<file path="src/rtl/mem_arb_pkg.sv">
// Shared types and constants for the memory port arbiter.
package mem_arb_pkg;

  typedef enum logic [1:0] {
    IDLE   = 2'd0,
    ACCESS = 2'd1,
    DONE   = 2'd2
  } state_t;

  localparam logic OWN_I = 1'b0;
  localparam logic OWN_D = 1'b1;

  localparam int unsigned CNT_W = 4;
  typedef logic [CNT_W-1:0] cnt_t;

endpackage

</file>
<file path="src/rtl/mem_arb_pick.sv">
// Winner selection between instruction fetch and data access.
// MEM_ARB_RR_EN defined: round-robin on ties; undefined: data has fixed priority.
module mem_arb_pick
  import mem_arb_pkg::*;
(
  input  logic i_req,
  input  logic d_req,
  input  logic last_grant,
  output logic gnt_valid,
  output logic gnt_owner
);

`ifndef MEM_ARB_RR_EN
  logic unused_last_grant;
  assign unused_last_grant = last_grant;
`endif

  // Pick the owner of the next transaction from the pending requests.
  always_comb begin
    gnt_valid = i_req | d_req;
    gnt_owner = OWN_D;
    if (i_req && d_req) begin
`ifdef MEM_ARB_RR_EN
      gnt_owner = ~last_grant;
`else
      gnt_owner = OWN_D;
`endif
    end else if (i_req) begin
      gnt_owner = OWN_I;
    end
  end

endmodule

</file>
<file path="src/rtl/mem_port_arbiter.sv">
// One sequenced memory port shared by instruction fetch and data load/store.
// IDLE -> ACCESS (strobe WAIT_STATES+1 cycles) -> DONE (one-cycle ack) -> IDLE.
// Build option: MEM_ARB_RR_EN selects round-robin arbitration in mem_arb_pick.
module mem_port_arbiter
  import mem_arb_pkg::*;
#(
  parameter int unsigned ADDR_W      = 8,
  parameter int unsigned DATA_W      = 16,
  parameter int unsigned WAIT_STATES = 1
) (
  input  logic              clk,
  input  logic              reset,
  input  logic              i_req,
  input  logic [ADDR_W-1:0] i_addr,
  output logic [DATA_W-1:0] i_rdata,
  output logic              i_ack,
  input  logic              d_req,
  input  logic              d_we,
  input  logic [ADDR_W-1:0] d_addr,
  input  logic [DATA_W-1:0] d_wdata,
  output logic [DATA_W-1:0] d_rdata,
  output logic              d_ack,
  output logic [ADDR_W-1:0] mem_addr,
  output logic [DATA_W-1:0] mem_wdata,
  input  logic [DATA_W-1:0] mem_rdata,
  output logic              mem_oe,
  output logic              mem_w,
  output logic              busy,
  output logic              owner
);

  state_t            state_q, state_d;
  cnt_t              cnt_q, cnt_d;
  logic              last_grant_q, last_grant_d;
  logic              we_q, we_d;
  logic              owner_q, owner_d;
  logic              busy_q, busy_d;
  logic              mem_oe_q, mem_oe_d;
  logic              mem_w_q, mem_w_d;
  logic              i_ack_q, i_ack_d;
  logic              d_ack_q, d_ack_d;
  logic [ADDR_W-1:0] mem_addr_q, mem_addr_d;
  logic [DATA_W-1:0] mem_wdata_q, mem_wdata_d;
  logic [DATA_W-1:0] i_rdata_q, i_rdata_d;
  logic [DATA_W-1:0] d_rdata_q, d_rdata_d;

  logic gnt_valid;
  logic gnt_owner;

  mem_arb_pick u_pick (
    .i_req      (i_req),
    .d_req      (d_req),
    .last_grant (last_grant_q),
    .gnt_valid  (gnt_valid),
    .gnt_owner  (gnt_owner)
  );

  // Next-state logic. Strobes, busy and acks are registered, so each is set
  // on the edge that enters the state it belongs to and cleared on the edge
  // that leaves it.
  always_comb begin
    state_d      = state_q;
    cnt_d        = cnt_q;
    last_grant_d = last_grant_q;
    we_d         = we_q;
    owner_d      = owner_q;
    busy_d       = busy_q;
    mem_oe_d     = mem_oe_q;
    mem_w_d      = mem_w_q;
    i_ack_d      = 1'b0;
    d_ack_d      = 1'b0;
    mem_addr_d   = mem_addr_q;
    mem_wdata_d  = mem_wdata_q;
    i_rdata_d    = i_rdata_q;
    d_rdata_d    = d_rdata_q;
    case (state_q)
      IDLE: begin
        if (gnt_valid) begin
          owner_d = gnt_owner;
          if (gnt_owner == OWN_D) begin
            mem_addr_d  = d_addr;
            mem_wdata_d = d_wdata;
            we_d        = d_we;
          end else begin
            mem_addr_d  = i_addr;
            we_d        = 1'b0;
          end
          cnt_d    = cnt_t'(WAIT_STATES);
          busy_d   = 1'b1;
          mem_oe_d = ~we_d;
          mem_w_d  = we_d;
          state_d  = ACCESS;
        end
      end
      ACCESS: begin
        if (cnt_q == '0) begin
          mem_oe_d = 1'b0;
          mem_w_d  = 1'b0;
          if (owner_q == OWN_I) begin
            i_ack_d   = 1'b1;
            i_rdata_d = mem_rdata;
          end else begin
            d_ack_d = 1'b1;
            if (!we_q) begin
              d_rdata_d = mem_rdata;
            end
          end
          state_d = DONE;
        end else begin
          cnt_d = cnt_q - cnt_t'(1);
        end
      end
      DONE: begin
        last_grant_d = owner_q;
        busy_d       = 1'b0;
        state_d      = IDLE;
      end
      default: begin
        mem_oe_d = 1'b0;
        mem_w_d  = 1'b0;
        busy_d   = 1'b0;
        state_d  = IDLE;
      end
    endcase
  end

  // State and datapath registers; reset aborts any transaction in flight.
  always_ff @(posedge clk or negedge reset) begin
    if (!reset) begin
      state_q      <= IDLE;
      cnt_q        <= '0;
      last_grant_q <= OWN_D;
      we_q         <= 1'b0;
      owner_q      <= 1'b0;
      busy_q       <= 1'b0;
      mem_oe_q     <= 1'b0;
      mem_w_q      <= 1'b0;
      i_ack_q      <= 1'b0;
      d_ack_q      <= 1'b0;
      mem_addr_q   <= '0;
      mem_wdata_q  <= '0;
      i_rdata_q    <= '0;
      d_rdata_q    <= '0;
    end else begin
      state_q      <= state_d;
      cnt_q        <= cnt_d;
      last_grant_q <= last_grant_d;
      we_q         <= we_d;
      owner_q      <= owner_d;
      busy_q       <= busy_d;
      mem_oe_q     <= mem_oe_d;
      mem_w_q      <= mem_w_d;
      i_ack_q      <= i_ack_d;
      d_ack_q      <= d_ack_d;
      mem_addr_q   <= mem_addr_d;
      mem_wdata_q  <= mem_wdata_d;
      i_rdata_q    <= i_rdata_d;
      d_rdata_q    <= d_rdata_d;
    end
  end

  assign i_rdata   = i_rdata_q;
  assign i_ack     = i_ack_q;
  assign d_rdata   = d_rdata_q;
  assign d_ack     = d_ack_q;
  assign mem_addr  = mem_addr_q;
  assign mem_wdata = mem_wdata_q;
  assign mem_oe    = mem_oe_q;
  assign mem_w     = mem_w_q;
  assign busy      = busy_q;
  assign owner     = owner_q;

endmodule

</file>
<file path="config.mk">
export PLATFORM = asap7
export DESIGN_NAME = mem_port_arbiter
export DESIGN_NICKNAME = d
export VERILOG_FILES = /design/src/rtl/mem_arb_pkg.sv /design/src/rtl/mem_arb_pick.sv /design/src/rtl/mem_port_arbiter.sv
export SDC_FILE = /design/constraint.sdc
export NUM_CORES = 1
export LEC_CHECK = 0
export CORE_UTILIZATION = 30
export CORNER = TC
export DETAILED_ROUTE_END_ITERATION = 10
export DONT_BUFFER_PORTS = 1
export MAX_ROUTING_LAYER = M5
export PLACE_DENSITY = 0.51
export SLEW_MARGIN = 15
export SYNTH_ARGS = -nofsm -noshare
export SYNTH_HDL_FRONTEND = slang
export SYNTH_SLANG_ARGS = --single-unit
</file>
<file path="constraint.sdc">
# times in ps, capacitances in fF
create_clock -name clk -period 294 [get_ports clk]
set_clock_uncertainty 15 [all_clocks]
set_input_delay 14.7 -clock clk [delete_from_list [all_inputs] [get_ports clk]]
set_output_delay 14.7 -clock clk [all_outputs]
set_load 1 [all_outputs]
</file>
<file path="asap7_excerpts/config.mk">
# Some lines of asap7/config.mk
# A value set with ?= is a default, which the design's own settings replace.
export DONT_USE_CELLS          = *x1p*_ASAP7* *xp*_ASAP7*
export DONT_USE_CELLS          += SDF* ICG*
export PLACE_DENSITY ?= 0.60
export MIN_ROUTING_LAYER       ?= M2
export MIN_CLK_ROUTING_LAYER   ?= M4
export MAX_ROUTING_LAYER       ?= M7
</file>
<file path="asap7_excerpts/tech.lef">
# Some lines of asap7/lef/asap7_tech_1x_201209.lef
LAYER M1
  TYPE ROUTING ;
  DIRECTION VERTICAL ;
  PITCH 0.036 ;
  WIDTH 0.018 ;
END M1
LAYER M2
  TYPE ROUTING ;
  DIRECTION HORIZONTAL ;
  WIDTH 0.018 ;
  PITCH 0.045 0.036 ;
END M2
LAYER M3
  TYPE ROUTING ;
  DIRECTION VERTICAL ;
  PITCH 0.036 ;
  WIDTH 0.018 ;
END M3
LAYER M4
  TYPE ROUTING ;
  DIRECTION HORIZONTAL ;
  PITCH 0.048 ;
  WIDTH 0.024 ;
END M4
LAYER M5
  TYPE ROUTING ;
  DIRECTION VERTICAL ;
  PITCH 0.048 ;
  WIDTH 0.024 ;
END M5
LAYER M6
  TYPE ROUTING ;
  DIRECTION HORIZONTAL ;
  PITCH 0.064 ;
  WIDTH 0.032 ;
END M6
LAYER M7
  TYPE ROUTING ;
  DIRECTION VERTICAL ;
  PITCH 0.064 ;
  WIDTH 0.032 ;
  TYPE ROUTING ;
  DIRECTION VERTICAL ;
END M7
# Some lines of asap7/lef/asap7sc7p5t_28_R_1x_220121a.lef
SITE asap7sc7p5t
  CLASS CORE ;
  SIZE 0.054 BY 0.270 ;
END asap7sc7p5t
</file>
<file path="asap7_excerpts/setRC.tcl">
# Some lines of asap7/setRC.tcl
# kohm/um and fF/um, for estimates until the routed wires are extracted.
set_layer_rc -layer M2 -resistance 4.62311E-02 -capacitance 1.84542E-01
set_layer_rc -layer M3 -resistance 3.63251E-02 -capacitance 1.53955E-01
set_layer_rc -layer M4 -resistance 2.03083E-02 -capacitance 1.89434E-01
set_layer_rc -layer M5 -resistance 1.93005E-02 -capacitance 1.71593E-01
set_layer_rc -layer M6 -resistance 1.18619E-02 -capacitance 1.76146E-01
set_layer_rc -layer M7 -resistance 1.25311E-02 -capacitance 1.47030E-01
set_wire_rc -signal -resistance 3.23151E-02 -capacitance 1.73323E-01
set_wire_rc -clock -resistance 5.13971E-02 -capacitance 1.44549E-01
</file>
<file path="asap7_excerpts/cells.lib">
/* Parts of the Liberty data used for synthesis and timing (excerpt, values as in the source). It
   holds, for a selection of cell families, the type with the most total area after synthesis of run
   1. Some cells of the worst setup path after synthesis of run 1 are included. Delay tables are
   given for some arcs of that path, cut to the rows and columns near its slews and loads. Where
   several tables fit an arc's edges, the slowest sets its delay; tables that set no delay on this
   path are left out. Units and nominal conditions, the same in each file, are given once. Other
   cells, attributes and tables are omitted. */
/* asap7/lib/NLDM/asap7sc7p5t_AO_RVT_TT_nldm_211120.lib.gz */
library (asap7sc7p5t_AO_RVT_TT_nldm_211120) {
  delay_model : table_lookup;
  capacitive_load_unit (1,ff);
  leakage_power_unit : "1pW";
  time_unit : "1ps";
  voltage_unit : "1V";
  nom_temperature : 25;
  nom_voltage : 0.7;
  operating_conditions (PVT_0P7V_25C) {
    process : 1;
    temperature : 25;
    voltage : 0.7;
  }
  lu_table_template (delay_template_7x7_x1) {
    variable_1 : input_net_transition;
    variable_2 : total_output_net_capacitance;
  }
  cell (AO21x1_ASAP7_75t_R) {
    area : 0.08748;
    leakage_power () {
      value : 121.333;
    }
    pin (Y) {
      direction : output;
      function : "(A1 * A2) + (B)";
      max_capacitance : 46.08;
    }
    pin (A1) {
      direction : input;
      capacitance : 0.556025;
      rise_capacitance : 0.556025;
      fall_capacitance : 0.547479;
    }
    pin (A2) {
      direction : input;
      capacitance : 0.57002;
      rise_capacitance : 0.57002;
      fall_capacitance : 0.56961;
    }
    pin (B) {
      direction : input;
      capacitance : 0.570737;
      rise_capacitance : 0.56451;
      fall_capacitance : 0.570737;
    }
  }
  cell (AO21x2_ASAP7_75t_R) {
    area : 0.10206;
    pin (Y) {
      direction : output;
      function : "(A1 * A2) + (B)";
      max_capacitance : 92.16;
      timing () {
        related_pin : "B";
        timing_sense : positive_unate;
        timing_type : combinational;
        when : "(!A1 * A2)";
        cell_rise (delay_template_7x7_x1) {
          index_1 ("5, 10, 20");
          index_2 ("1.44, 2.88");
          values ( \
            "15.6328, 18.9114", \
            "17.4474, 20.7418", \
            "20.6927, 23.9607" \
          );
        }
      }
    }
    pin (A1) {
      direction : input;
      capacitance : 0.556339;
      rise_capacitance : 0.556339;
      fall_capacitance : 0.548766;
    }
    pin (A2) {
      direction : input;
      capacitance : 0.5718;
      rise_capacitance : 0.5718;
      fall_capacitance : 0.571398;
    }
    pin (B) {
      direction : input;
      capacitance : 0.572446;
      rise_capacitance : 0.565206;
      fall_capacitance : 0.572446;
    }
  }
}
/* asap7/lib/NLDM/asap7sc7p5t_INVBUF_RVT_TT_nldm_220122.lib.gz */
library (asap7sc7p5t_INVBUF_RVT_TT_nldm_211120) {
  lu_table_template (delay_template_7x7_x1) {
    variable_1 : input_net_transition;
    variable_2 : total_output_net_capacitance;
  }
  cell (BUFx6f_ASAP7_75t_R) {
    area : 0.1458;
    pin (Y) {
      direction : output;
      function : "A";
      max_capacitance : 184.32;
      timing () {
        related_pin : "A";
        timing_sense : positive_unate;
        timing_type : combinational;
        cell_rise (delay_template_7x7_x1) {
          index_1 ("40, 80");
          index_2 ("2.88, 5.76");
          values ( \
            "24.7103, 27.1907", \
            "31.5073, 34.1041" \
          );
        }
      }
    }
    pin (A) {
      direction : input;
      capacitance : 1.20287;
      rise_capacitance : 1.20169;
      fall_capacitance : 1.20287;
    }
  }
  cell (INVx1_ASAP7_75t_R) {
    area : 0.04374;
    leakage_power () {
      value : 51.1588;
    }
    pin (Y) {
      direction : output;
      function : "!A";
      max_capacitance : 46.08;
    }
    pin (A) {
      direction : input;
      capacitance : 0.619928;
      rise_capacitance : 0.619928;
      fall_capacitance : 0.619647;
    }
  }
}
/* asap7/lib/NLDM/asap7sc7p5t_SEQ_RVT_TT_nldm_220123.lib */
library (asap7sc7p5t_SEQ_RVT_TT_nldm_220123) {
  lu_table_template (delay_template_7x7) {
    variable_1 : input_net_transition;
    variable_2 : total_output_net_capacitance;
  }
  cell (DFFASRHQNx1_ASAP7_75t_R) {
    area : 0.37908;
    leakage_power () {
      value : 288.555;
    }
    pin (QN) {
      direction : output;
      function : "IQN";
      max_capacitance : 46.08;
      timing () {
        related_pin : "CLK";
        timing_sense : non_unate;
        timing_type : rising_edge;
        cell_rise (delay_template_7x7) {
          index_1 ("5, 10, 20");
          index_2 ("1.44, 2.88, 5.76, 11.52");
          values ( \
            "56.4726, 65.0016, 79.1087, 103.387", \
            "58.1956, 66.7304, 80.8384, 105.117", \
            "61.5683, 70.0939, 84.197, 108.496" \
          );
        }
      }
    }
    pin (CLK) {
      direction : input;
      capacitance : 0.462899;
      rise_capacitance : 0.462899;
      fall_capacitance : 0.461096;
    }
    pin (D) {
      direction : input;
      capacitance : 0.561679;
      rise_capacitance : 0.561679;
      fall_capacitance : 0.558755;
    }
    pin (RESETN) {
      direction : input;
      capacitance : 0.73979;
      rise_capacitance : 0.73979;
      fall_capacitance : 0.737324;
    }
    pin (SETN) {
      direction : input;
      capacitance : 1.07945;
      rise_capacitance : 1.07724;
      fall_capacitance : 1.07945;
    }
    ff (IQN,IQNN) {
      clear : "!SETN";
      clocked_on : "CLK";
      next_state : "!D";
      preset : "!RESETN";
    }
  }
}
/* asap7/lib/NLDM/asap7sc7p5t_SIMPLE_RVT_TT_nldm_211120.lib.gz */
library (asap7sc7p5t_SIMPLE_RVT_TT_nldm_211120) {
  lu_table_template (delay_template_7x7_x1) {
    variable_1 : input_net_transition;
    variable_2 : total_output_net_capacitance;
  }
  cell (AND3x1_ASAP7_75t_R) {
    area : 0.08748;
    leakage_power () {
      value : 100.76;
    }
    pin (Y) {
      direction : output;
      function : "(A * B * C)";
      max_capacitance : 46.08;
      timing () {
        related_pin : "A";
        timing_sense : positive_unate;
        timing_type : combinational;
        cell_rise (delay_template_7x7_x1) {
          index_1 ("20, 40, 80, 160");
          index_2 ("1.44, 2.88");
          values ( \
            "29.7847, 36.242", \
            "34.7693, 41.3084", \
            "41.366, 47.9587", \
            "50.8046, 57.4809" \
          );
        }
      }
      timing () {
        related_pin : "C";
        timing_sense : positive_unate;
        timing_type : combinational;
        cell_rise (delay_template_7x7_x1) {
          index_1 ("10, 20");
          index_2 ("0.72, 1.44");
          values ( \
            "24.2844, 28.0267", \
            "26.0358, 29.7683" \
          );
        }
      }
    }
    pin (A) {
      direction : input;
      capacitance : 0.589755;
      rise_capacitance : 0.589102;
      fall_capacitance : 0.589755;
    }
    pin (B) {
      direction : input;
      capacitance : 0.553015;
      rise_capacitance : 0.553015;
      fall_capacitance : 0.541101;
    }
    pin (C) {
      direction : input;
      capacitance : 0.55229;
      rise_capacitance : 0.55229;
      fall_capacitance : 0.539277;
    }
  }
  cell (AND5x2_ASAP7_75t_R) {
    area : 0.2916;
    pin (Y) {
      direction : output;
      function : "(A * B * C * D * E)";
      max_capacitance : 368.64;
      timing () {
        related_pin : "E";
        timing_sense : positive_unate;
        timing_type : combinational;
        cell_rise (delay_template_7x7_x1) {
          index_1 ("10, 20, 40, 80");
          index_2 ("5.76, 11.52");
          values ( \
            "50.8171, 63.9418", \
            "52.7088, 65.8344", \
            "55.7327, 68.8504", \
            "60.1443, 73.3997" \
          );
        }
      }
    }
    pin (A) {
      direction : input;
      capacitance : 0.997415;
      rise_capacitance : 0.99156;
      fall_capacitance : 0.997415;
    }
    pin (B) {
      direction : input;
      capacitance : 0.948971;
      rise_capacitance : 0.948971;
      fall_capacitance : 0.914831;
    }
    pin (C) {
      direction : input;
      capacitance : 0.977818;
      rise_capacitance : 0.977818;
      fall_capacitance : 0.94302;
    }
    pin (D) {
      direction : input;
      capacitance : 0.947618;
      rise_capacitance : 0.947618;
      fall_capacitance : 0.90668;
    }
    pin (E) {
      direction : input;
      capacitance : 0.934934;
      rise_capacitance : 0.934934;
      fall_capacitance : 0.895598;
    }
  }
}
</file>
Cells and area after synthesis of run 1, for the excerpt's cell types --
Instances and area:
- DFFASRHQNx1 | number 69, area 26.157 um^2
- AO21x1 | number 52, area 4.549 um^2
- INVx1 | number 69, area 3.018 um^2
- AND3x1 | number 27, area 2.362 um^2
- AO21x2 | number 8, area 0.816 um^2
- BUFx6f | number 4, area 0.583 um^2
- AND5x2 | number 1, area 0.292 um^2
- types not in the excerpt (16) | number 86, area 7.902 um^2
- total | number 316, area 45.679 um^2

Slew, load and delay along the worst setup path after synthesis of run 1 --
OpenSTA, ideal clock, no wires.
Launch: kind reg2reg, clock arrival at the launching flip-flop 0.0 ps
Arcs:
- DFFASRHQNx1 | arc CLK->QN, edge in and out rise->rise, input transition 0.0 ps, fanout 6, load capacitance 4.68 fF, cell delay 72.1 ps
- AND3x1 | arc A->Y, edge in and out rise->rise, input transition 54.2 ps, fanout 2, load capacitance 1.49 fF, cell delay 37.3 ps
- AND5x2 | arc E->Y, edge in and out rise->rise, input transition 20.2 ps, fanout 9, load capacitance 7.11 fF, cell delay 55.8 ps
- BUFx6f | arc A->Y, edge in and out rise->rise, input transition 41.1 ps, fanout 10, load capacitance 5.55 fF, cell delay 27.2 ps
- AND3x1 | arc C->Y, edge in and out rise->rise, input transition 13.5 ps, fanout 1, load capacitance 0.57 fF, cell delay 24.1 ps
- AO21x2 | arc B->Y, edge in and out rise->rise, input transition 12.0 ps, fanout 1, load capacitance 0.56 fF, cell delay 16.1 ps
End of the path: data arrival time 232.6 ps, data required time 260.3 ps, path slack 27.6 ps

==> results.py, run 1 <==
metrics = {
    "timing": {
        "fmax_mhz": 3580,
        "tightest_slew_ps": 117,
        "setup_violations": 0,
        "maxSlewViolCount": 0,
        "grt_setup_unrepaired": "no",
        "setup_ws_ps": 14.8,
        "slew_headroom_pct": 63.4,
        "period_needed_ps": 279,
        "fin_crit_sh_pct": 95.0,
        "finalHoldViolCount": 0,
        "tns_ps": 0,
        "hold_ws_ps": 4.76,
    },
    "power_and_ir_drop": {
        "p_leak_nw": 43.0,
        "p_per_area_nw_per_um2": 20900,
        "total_power_mw": 1.37,
        "irDropWorstVdd_v": 0.00434,
    },
    "clock_tree": {
        "clock_sinks": 69,
        "clock_latency_ps": 63,
        "clk_pin_slew_ps": 23,
        "cts_tree": "done",
        "cts-root-buf": "BUFx4",
        "cts_max_path_buffers": 2,
        "numCtsBuffers": 9,
        "htreeDepth": 3,
    },
    "worst_setup_path": {
        "worst_setup_path_end_kind": "flop",
        "critPathLaunch": "state_q[0]",
        "r2r_start": "state_q[0]",
        "cp.required_ps": 336,
        "crit_type": "flop to flop",
        "critical_path.endpoint": "d_rdata[3]",
        "rrSetupSlack_ps": 15,
        "arrival_ps": 321,
        "cp-start-kind": "flop",
        "r2r_cells": 5,
        "r2r_end": "d_rdata[3]",
        "path_max_fanout": 18,
    },
    "route": {
        "drt_iter0_drc": 97,
        "drt-wirelength-per-cell_microns": 1.67,
        "m3_length_microns": 498,
        "first_pass_iters": 4,
        "ant_nets": 0,
        "via_per_inst": 5.54,
        "num_vias": 3632,
        "drcViolationCount": 0,
        "wl_m2_microns": 438,
        "dr_wl_m4_microns": 119,
        "postRouteWirelength_microns": 1100,
    },
    "yosys": {
        "ys_types": 23,
        "ys_ff_latch": 69,
        "ys.warnings.count": 1,
        "syn_area_per_cell_sq_um": 0.145,
        "ys_seq_area_share_pct": 57.3,
        "synthesis.instances": 316,
        "synth_area_sq_um": 45.7,
    },
    "cells_and_area": {
        "nFillCells": 769,
        "fin_nets": 614,
        "drive_gt1_share_pct": 42.4,
        "area_growth_pct": 43.3,
        "postLayoutCellArea_sq_um": 65.5,
        "antenna_cells": 0,
    },
    "run_status": {
        "status": "finished clean",
    },
    "global_route": {
        "m3_usage_pct": 11.3,
        "grtUsageTotal_pct": 8.27,
        "grt_pass1_wl_microns": 1650,
        "use_m2_pct": 14.6,
        "gr-usage-m4_pct": 3.29,
        "gr-total-overflow": 0,
        "grt_max_degree": 70,
        "busiest_layer": "M2",
        "grt_pass1_vias": 3303,
    },
    "die": {
        "rows": 45,
        "dieArea_sq_um": 206,
        "floorplan.initialDensity_pct": 30.5,
        "io_pins": 115,
        "core_area_sq_um": 150,
        "die_h_microns": 14.3,
        "die_w_microns": 14.3,
    },
    "placement": {
        "pre_cts_slack_ps": 8.74,
        "place_area_sq_um": 50.8,
        "gp_congestion": 0.630,
        "dp.final_hpwl_microns": 729,
        "io_buffer_count": 0,
    },
    "min_path": {
        "worst_hold_path_type": "input port to flop",
    },
    "flow_run": {
        "maxCapViolCount": 0,
    },
}
Yosys cell counts:
cell,instances,area [sq um]
AND4x1,1,0.102
NOR2x1,16,1.40
INVx1,69,3.02
AO21x1,52,4.55
AO21x2,8,0.816
BUFx6f,4,0.583
OR3x1,3,0.262
TIEHIx1,1,0.0437
OA211x2,1,0.117
NAND3x1,1,0.160
AND2x2,18,1.57
AND5x2,1,0.292
INVx3,1,0.0729
OAI21x1,5,0.583
AND3x1,27,2.36
OR4x1,1,0.102
BUFx3,1,0.0875
NAND2x1,12,1.05
OA21x2,14,1.43
NAND2x2,1,0.146
OR5x1,1,0.117
DFFASRHQNx1,69,26.2
BUFx2,9,0.656
how the worst min path moves through the flow:
| stage | startpoint | to | cells after the start |
|---|---|---|---|
| 2_1_floorplan | reset | busy | 0 |
| 3_3_place_gp | reset | i_rdata[15] | 0 |
| 3_5_place_dp | reset | i_rdata[15] | 0 |
| 4_1_cts | d_addr[7] | mem_addr[7] | 2 |
| 5_1_grt | d_wdata[14] | mem_wdata[14] | 5 |
| 6_report | i_addr[2] | mem_addr[2] | 5 |
timing repair:
item / CTS / global route
setup buffers: 0 / 1
hold buffers: 103 / 68
setup endpoints to repair: 0 / 9
hold endpoints to repair: 135 / 41
state kept, by name (all words and copies together), names as in the netlist:
name and cells:
state_q 2, mem_oe 1, mem_wdata 16, mem_addr 8, busy 1, d_ack 1, we_q 1, cnt_q 4
i_ack 1, mem_w 1, d_rdata 16, i_rdata 16, owner 1
cell families after synthesis:
kind of cell | count (synthesis) | share of synthesized area [%]
AO/OA/AOI/OAI | 80 | 16.4
buffers and inverters | 84 | 9.67
flip-flops | 69 | 57.3
other | 1 | 0.0958
AND/OR/NAND/NOR | 82 | 16.6
placed cells by master (no fill, tap or decap):
cell         instances
OR3x1                3
AND4x1               1
AND3x1              27
DFFASRHQNx1         69
TIEHIx1             69
BUFx8                4
OR5x1                1
BUFx3                6
NOR2x1              16
BUFx6f               3
OA21x2              14
BUFx2              170
NAND3x1              1
INVx1               69
INVx3                3
AO21x1              52
AND5x2               1
AND2x2              18
NAND2x2              1
BUFx4                9
BUFx10               2
AO21x2               8
OA211x2              1
OAI21x1              5
NAND2x1             12
OR4x1                1
power breakdown:
group / switching, mW / leakage [nW] / total [mW] / internal, mW
Sequential: 0.0749 / 11.8 / 0.530 / 0.455
Clock: 0.0989 / 2.39 / 0.211 / 0.112
Combinational: 0.299 / 28.9 / 0.630 / 0.332
Total: 0.472 / 43.0 / 1.37 / 0.898
metrics by stage:
| step | cells | util, % |
|---|---|---|
| finish | 656 | 43.8 |
| global route | 656 | 43.8 |
| CTS | 587 | 40.4 |
| detailed placement | 468 | 33.9 |
| global placement | 468 | 33.9 |
| floorplan | 384 | - |
routing by layer:
metal  vias up  part of all wire [%]
M3         223                    45
M7           -                     0
M4          44                    11
M1        1409                     -
M6           0                     0
M2        1956                    40
M5           0                   3.6
worst max-delay path: stages, from the launching register on:
cell and delay, ps:
DFFASRHQNx1 80, INVx1 33, AND5x2 74, NAND2x2 15, BUFx6f 27, AO21x2 27
final cells by class:
| cell class | count | area (sq um) | share of cell area, % |
|---|---|---|---|
| Timing Repair Buffer | 180 | 13.6 | 20.8 |
| Sequential cell | 69 | 26.2 | 39.9 |
| Multi-Input combinational cell | 162 | 15.1 | 23.0 |
| Inverter | 70 | 3.09 | 4.72 |
| Tie cell | 69 | 3.02 | 4.61 |
| Clock inverter | 2 | 0.146 | 0.223 |
| Tap cell | 90 | 2.62 | 4.01 |
| Clock buffer | 14 | 1.75 | 2.67 |
(Power assumes the default switching activity.)
==> inputs of run 2 (changes only) <==
==> constraint.sdc (replaced) <==
# times in ps, capacitances in fF
create_clock -name clk -period 294 [get_ports clk]
set_clock_uncertainty 15 [all_clocks]
set_input_delay 44.1 -clock clk [delete_from_list [all_inputs] [get_ports clk]]
set_output_delay 44.1 -clock clk [all_outputs]
set_load 1 [all_outputs]
==> results.py, run 2 (synthesis gave the netlist of run 1 again) <==
metrics = {
    "worst_setup_path": {
        "cp_slowest_cell": "DFFASRHQNx1",
        "path_cells": "NAND3x1, OR5x2, BUFx6f, AND2x2, AO21x1, BUFx2",
        "cp-start-kind": "flop",
        "arrival_ps": 323,
        "cp_num_buf_inv": 2,
        "crit_type": "flop to flop",
        "worst_setup_path_end_kind": "flop",
        "crit_path_max_incr_delay_ps": 75,
        "path_max_fanout": 11,
        "cp.required_ps": 337,
        "crit_family": "simple AND/OR/NAND/NOR gates",
    },
    "power_and_ir_drop": {
        "irDropWorstVdd_v": 0.00420,
        "intPower_uw": 873,
        "p_seq_share_pct": 39.7,
        "pwr-share-clk_pct": 15.7,
        "p_per_area_nw_per_um2": 21500,
        "p_leak_nw": 40.0,
        "p_comb_share_pct": 44.6,
        "p_sw_share_pct": 34.4,
        "power_switching_uw": 459,
    },
    "timing": {
        "tightest_slew_ps": 108,
        "grt_setup_unrepaired": "no",
        "tns_ps": 0,
        "fin_crit_sh_pct": 95.2,
        "slew_headroom_pct": 66.3,
        "setup_ws_ps": 14.1,
        "maxSlewViolCount": 0,
        "fmax_mhz": 3570,
        "finalHoldViolCount": 0,
        "hold_ws_ps": 4.42,
        "period_needed_ps": 280,
        "setup_violations": 0,
    },
    "clock_tree": {
        "clk_pin_slew_ps": 21,
        "numCtsBuffers": 9,
        "clock_sinks": 69,
        "cts_max_path_buffers": 2,
        "cts_tree": "done",
        "cts-root-buf": "BUFx4",
        "htreeDepth": 3,
        "clock_latency_ps": 62,
    },
    "route": {
        "ant_nets": 0,
        "via_per_inst": 5.70,
        "m3_length_microns": 463,
        "postRouteWirelength_microns": 1070,
        "drt_iter0_drc": 117,
        "drt-wirelength-per-cell_microns": 1.76,
        "wl_m2_microns": 433,
        "drcViolationCount": 0,
        "first_pass_iters": 3,
        "num_vias": 3457,
        "dr_wl_m4_microns": 132,
    },
    "die": {
        "dieArea_sq_um": 206,
        "core_area_sq_um": 150,
        "die_w_microns": 14.3,
        "floorplan.initialDensity_pct": 30.5,
        "die_h_microns": 14.3,
        "rows": 45,
        "io_pins": 115,
    },
    "placement": {
        "place_area_sq_um": 50.8,
        "dp.final_hpwl_microns": 729,
        "place_inst": 468,
        "pre_cts_slack_ps": 8.74,
        "io_buffer_count": 0,
        "gp_congestion": 0.630,
    },
    "global_route": {
        "grt_pass1_wl_microns": 1660,
        "grt_max_degree": 65,
        "gr-total-overflow": 0,
        "grt_pass1_vias": 3323,
        "grtUsageTotal_pct": 8.38,
    },
    "cells_and_area": {
        "fin_nets": 564,
        "layout_common_cells": "118 x BUFx2, 69 x INVx1, 69 x DFFASRHQNx1, 69 x TIEHIx1, 52 x AO21x1",
        "drive_gt1_share_pct": 37.0,
        "layout_commonest_cell": "BUFx2",
        "final_cells": 606,
        "nFillCells": 745,
        "area_growth_pct": 35.6,
        "antenna_cells": 0,
        "postLayoutCellArea_sq_um": 61.9,
    },
    "min_path": {
        "worst_hold_path_type": "input port to flop",
    },
    "flow_run": {
        "maxCapViolCount": 0,
    },
    "run_status": {
        "status": "finished clean",
    },
}
-- run 2: cell count changes in the layout (fill, tap and decap cells not counted), sizes merged --
cell / previous run / this run
BUF: 194 / 144
-- run 2: final timing paths --
path,from,endpoint,slack (ps),cells after the start
worst max-delay path,cnt_q[2],i_rdata[2],14,6
worst min register to register,mem_w,mem_w,42,1
max in group asynchronous,reset,mem_wdata[6],178,5
worst max register to register,cnt_q[2],i_rdata[2],14,6
min in group asynchronous,reset,mem_wdata[9],8,4
worst min-delay path,mem_rdata[4],i_rdata[4],4,3
-- run 2: cell type report --
cell class              count  area, sq um  share of cell area [%]
tie cells                  69         3.02                    4.87
clock buffers              14         1.75                    2.82
multi-input cells         162         15.1                    24.3
repair buffers            130         10.1                    16.3
flip-flops and latches     69         26.2                    42.2
clock inverters             2        0.146                   0.235
well taps                  90         2.62                    4.24
inverters                  70         3.09                    4.99
-- run 2: stage by stage --
step                      power (mW)  util, %
after global routing            1.39     41.4
after floorplan                0.986        -
after CTS                       1.33     40.3
after global placement          1.04     33.9
after detailed placement        1.05     33.9
final                           1.33     41.4
-- run 2: what timing repair did --
item / in CTS / in global routing
endpoints found under the setup margin: 0 / 11
setup buffers: 0 / 3
hold buffers: 101 / 18
endpoints found under the hold margin: 132 / 16
-- run 2: routing by layer --
layer / vias up / part of all wire [%] / track usage, %
M5: 0 / 3.7 / 2.50
M7: - / 0 / -
M4: 46 / 12 / 3.46
M3: 212 / 43 / 11.4
M2: 1890 / 41 / 14.5
M1: 1309 / - / -
M6: 0 / 0 / -
-- run 2: worst register-to-register path, stage by stage, from the launching register on --
cell and delay, ps:
DFFASRHQNx1 75, NAND3x1 17, OR5x2 75, BUFx6f 33, AND2x2 22, AO21x1 21, BUFx2 18
-- run 2: power by group through the flow --
stage	sequential (mW)	combinational, mW	clock [mW]
2_1_floorplan	0.526	0.459	0
3_3_place_gp	0.535	0.507	0
3_5_place_dp	0.535	0.510	0
4_1_cts	0.529	0.589	0.214
5_1_grt	0.536	0.633	0.223
6_report	0.528	0.594	0.210
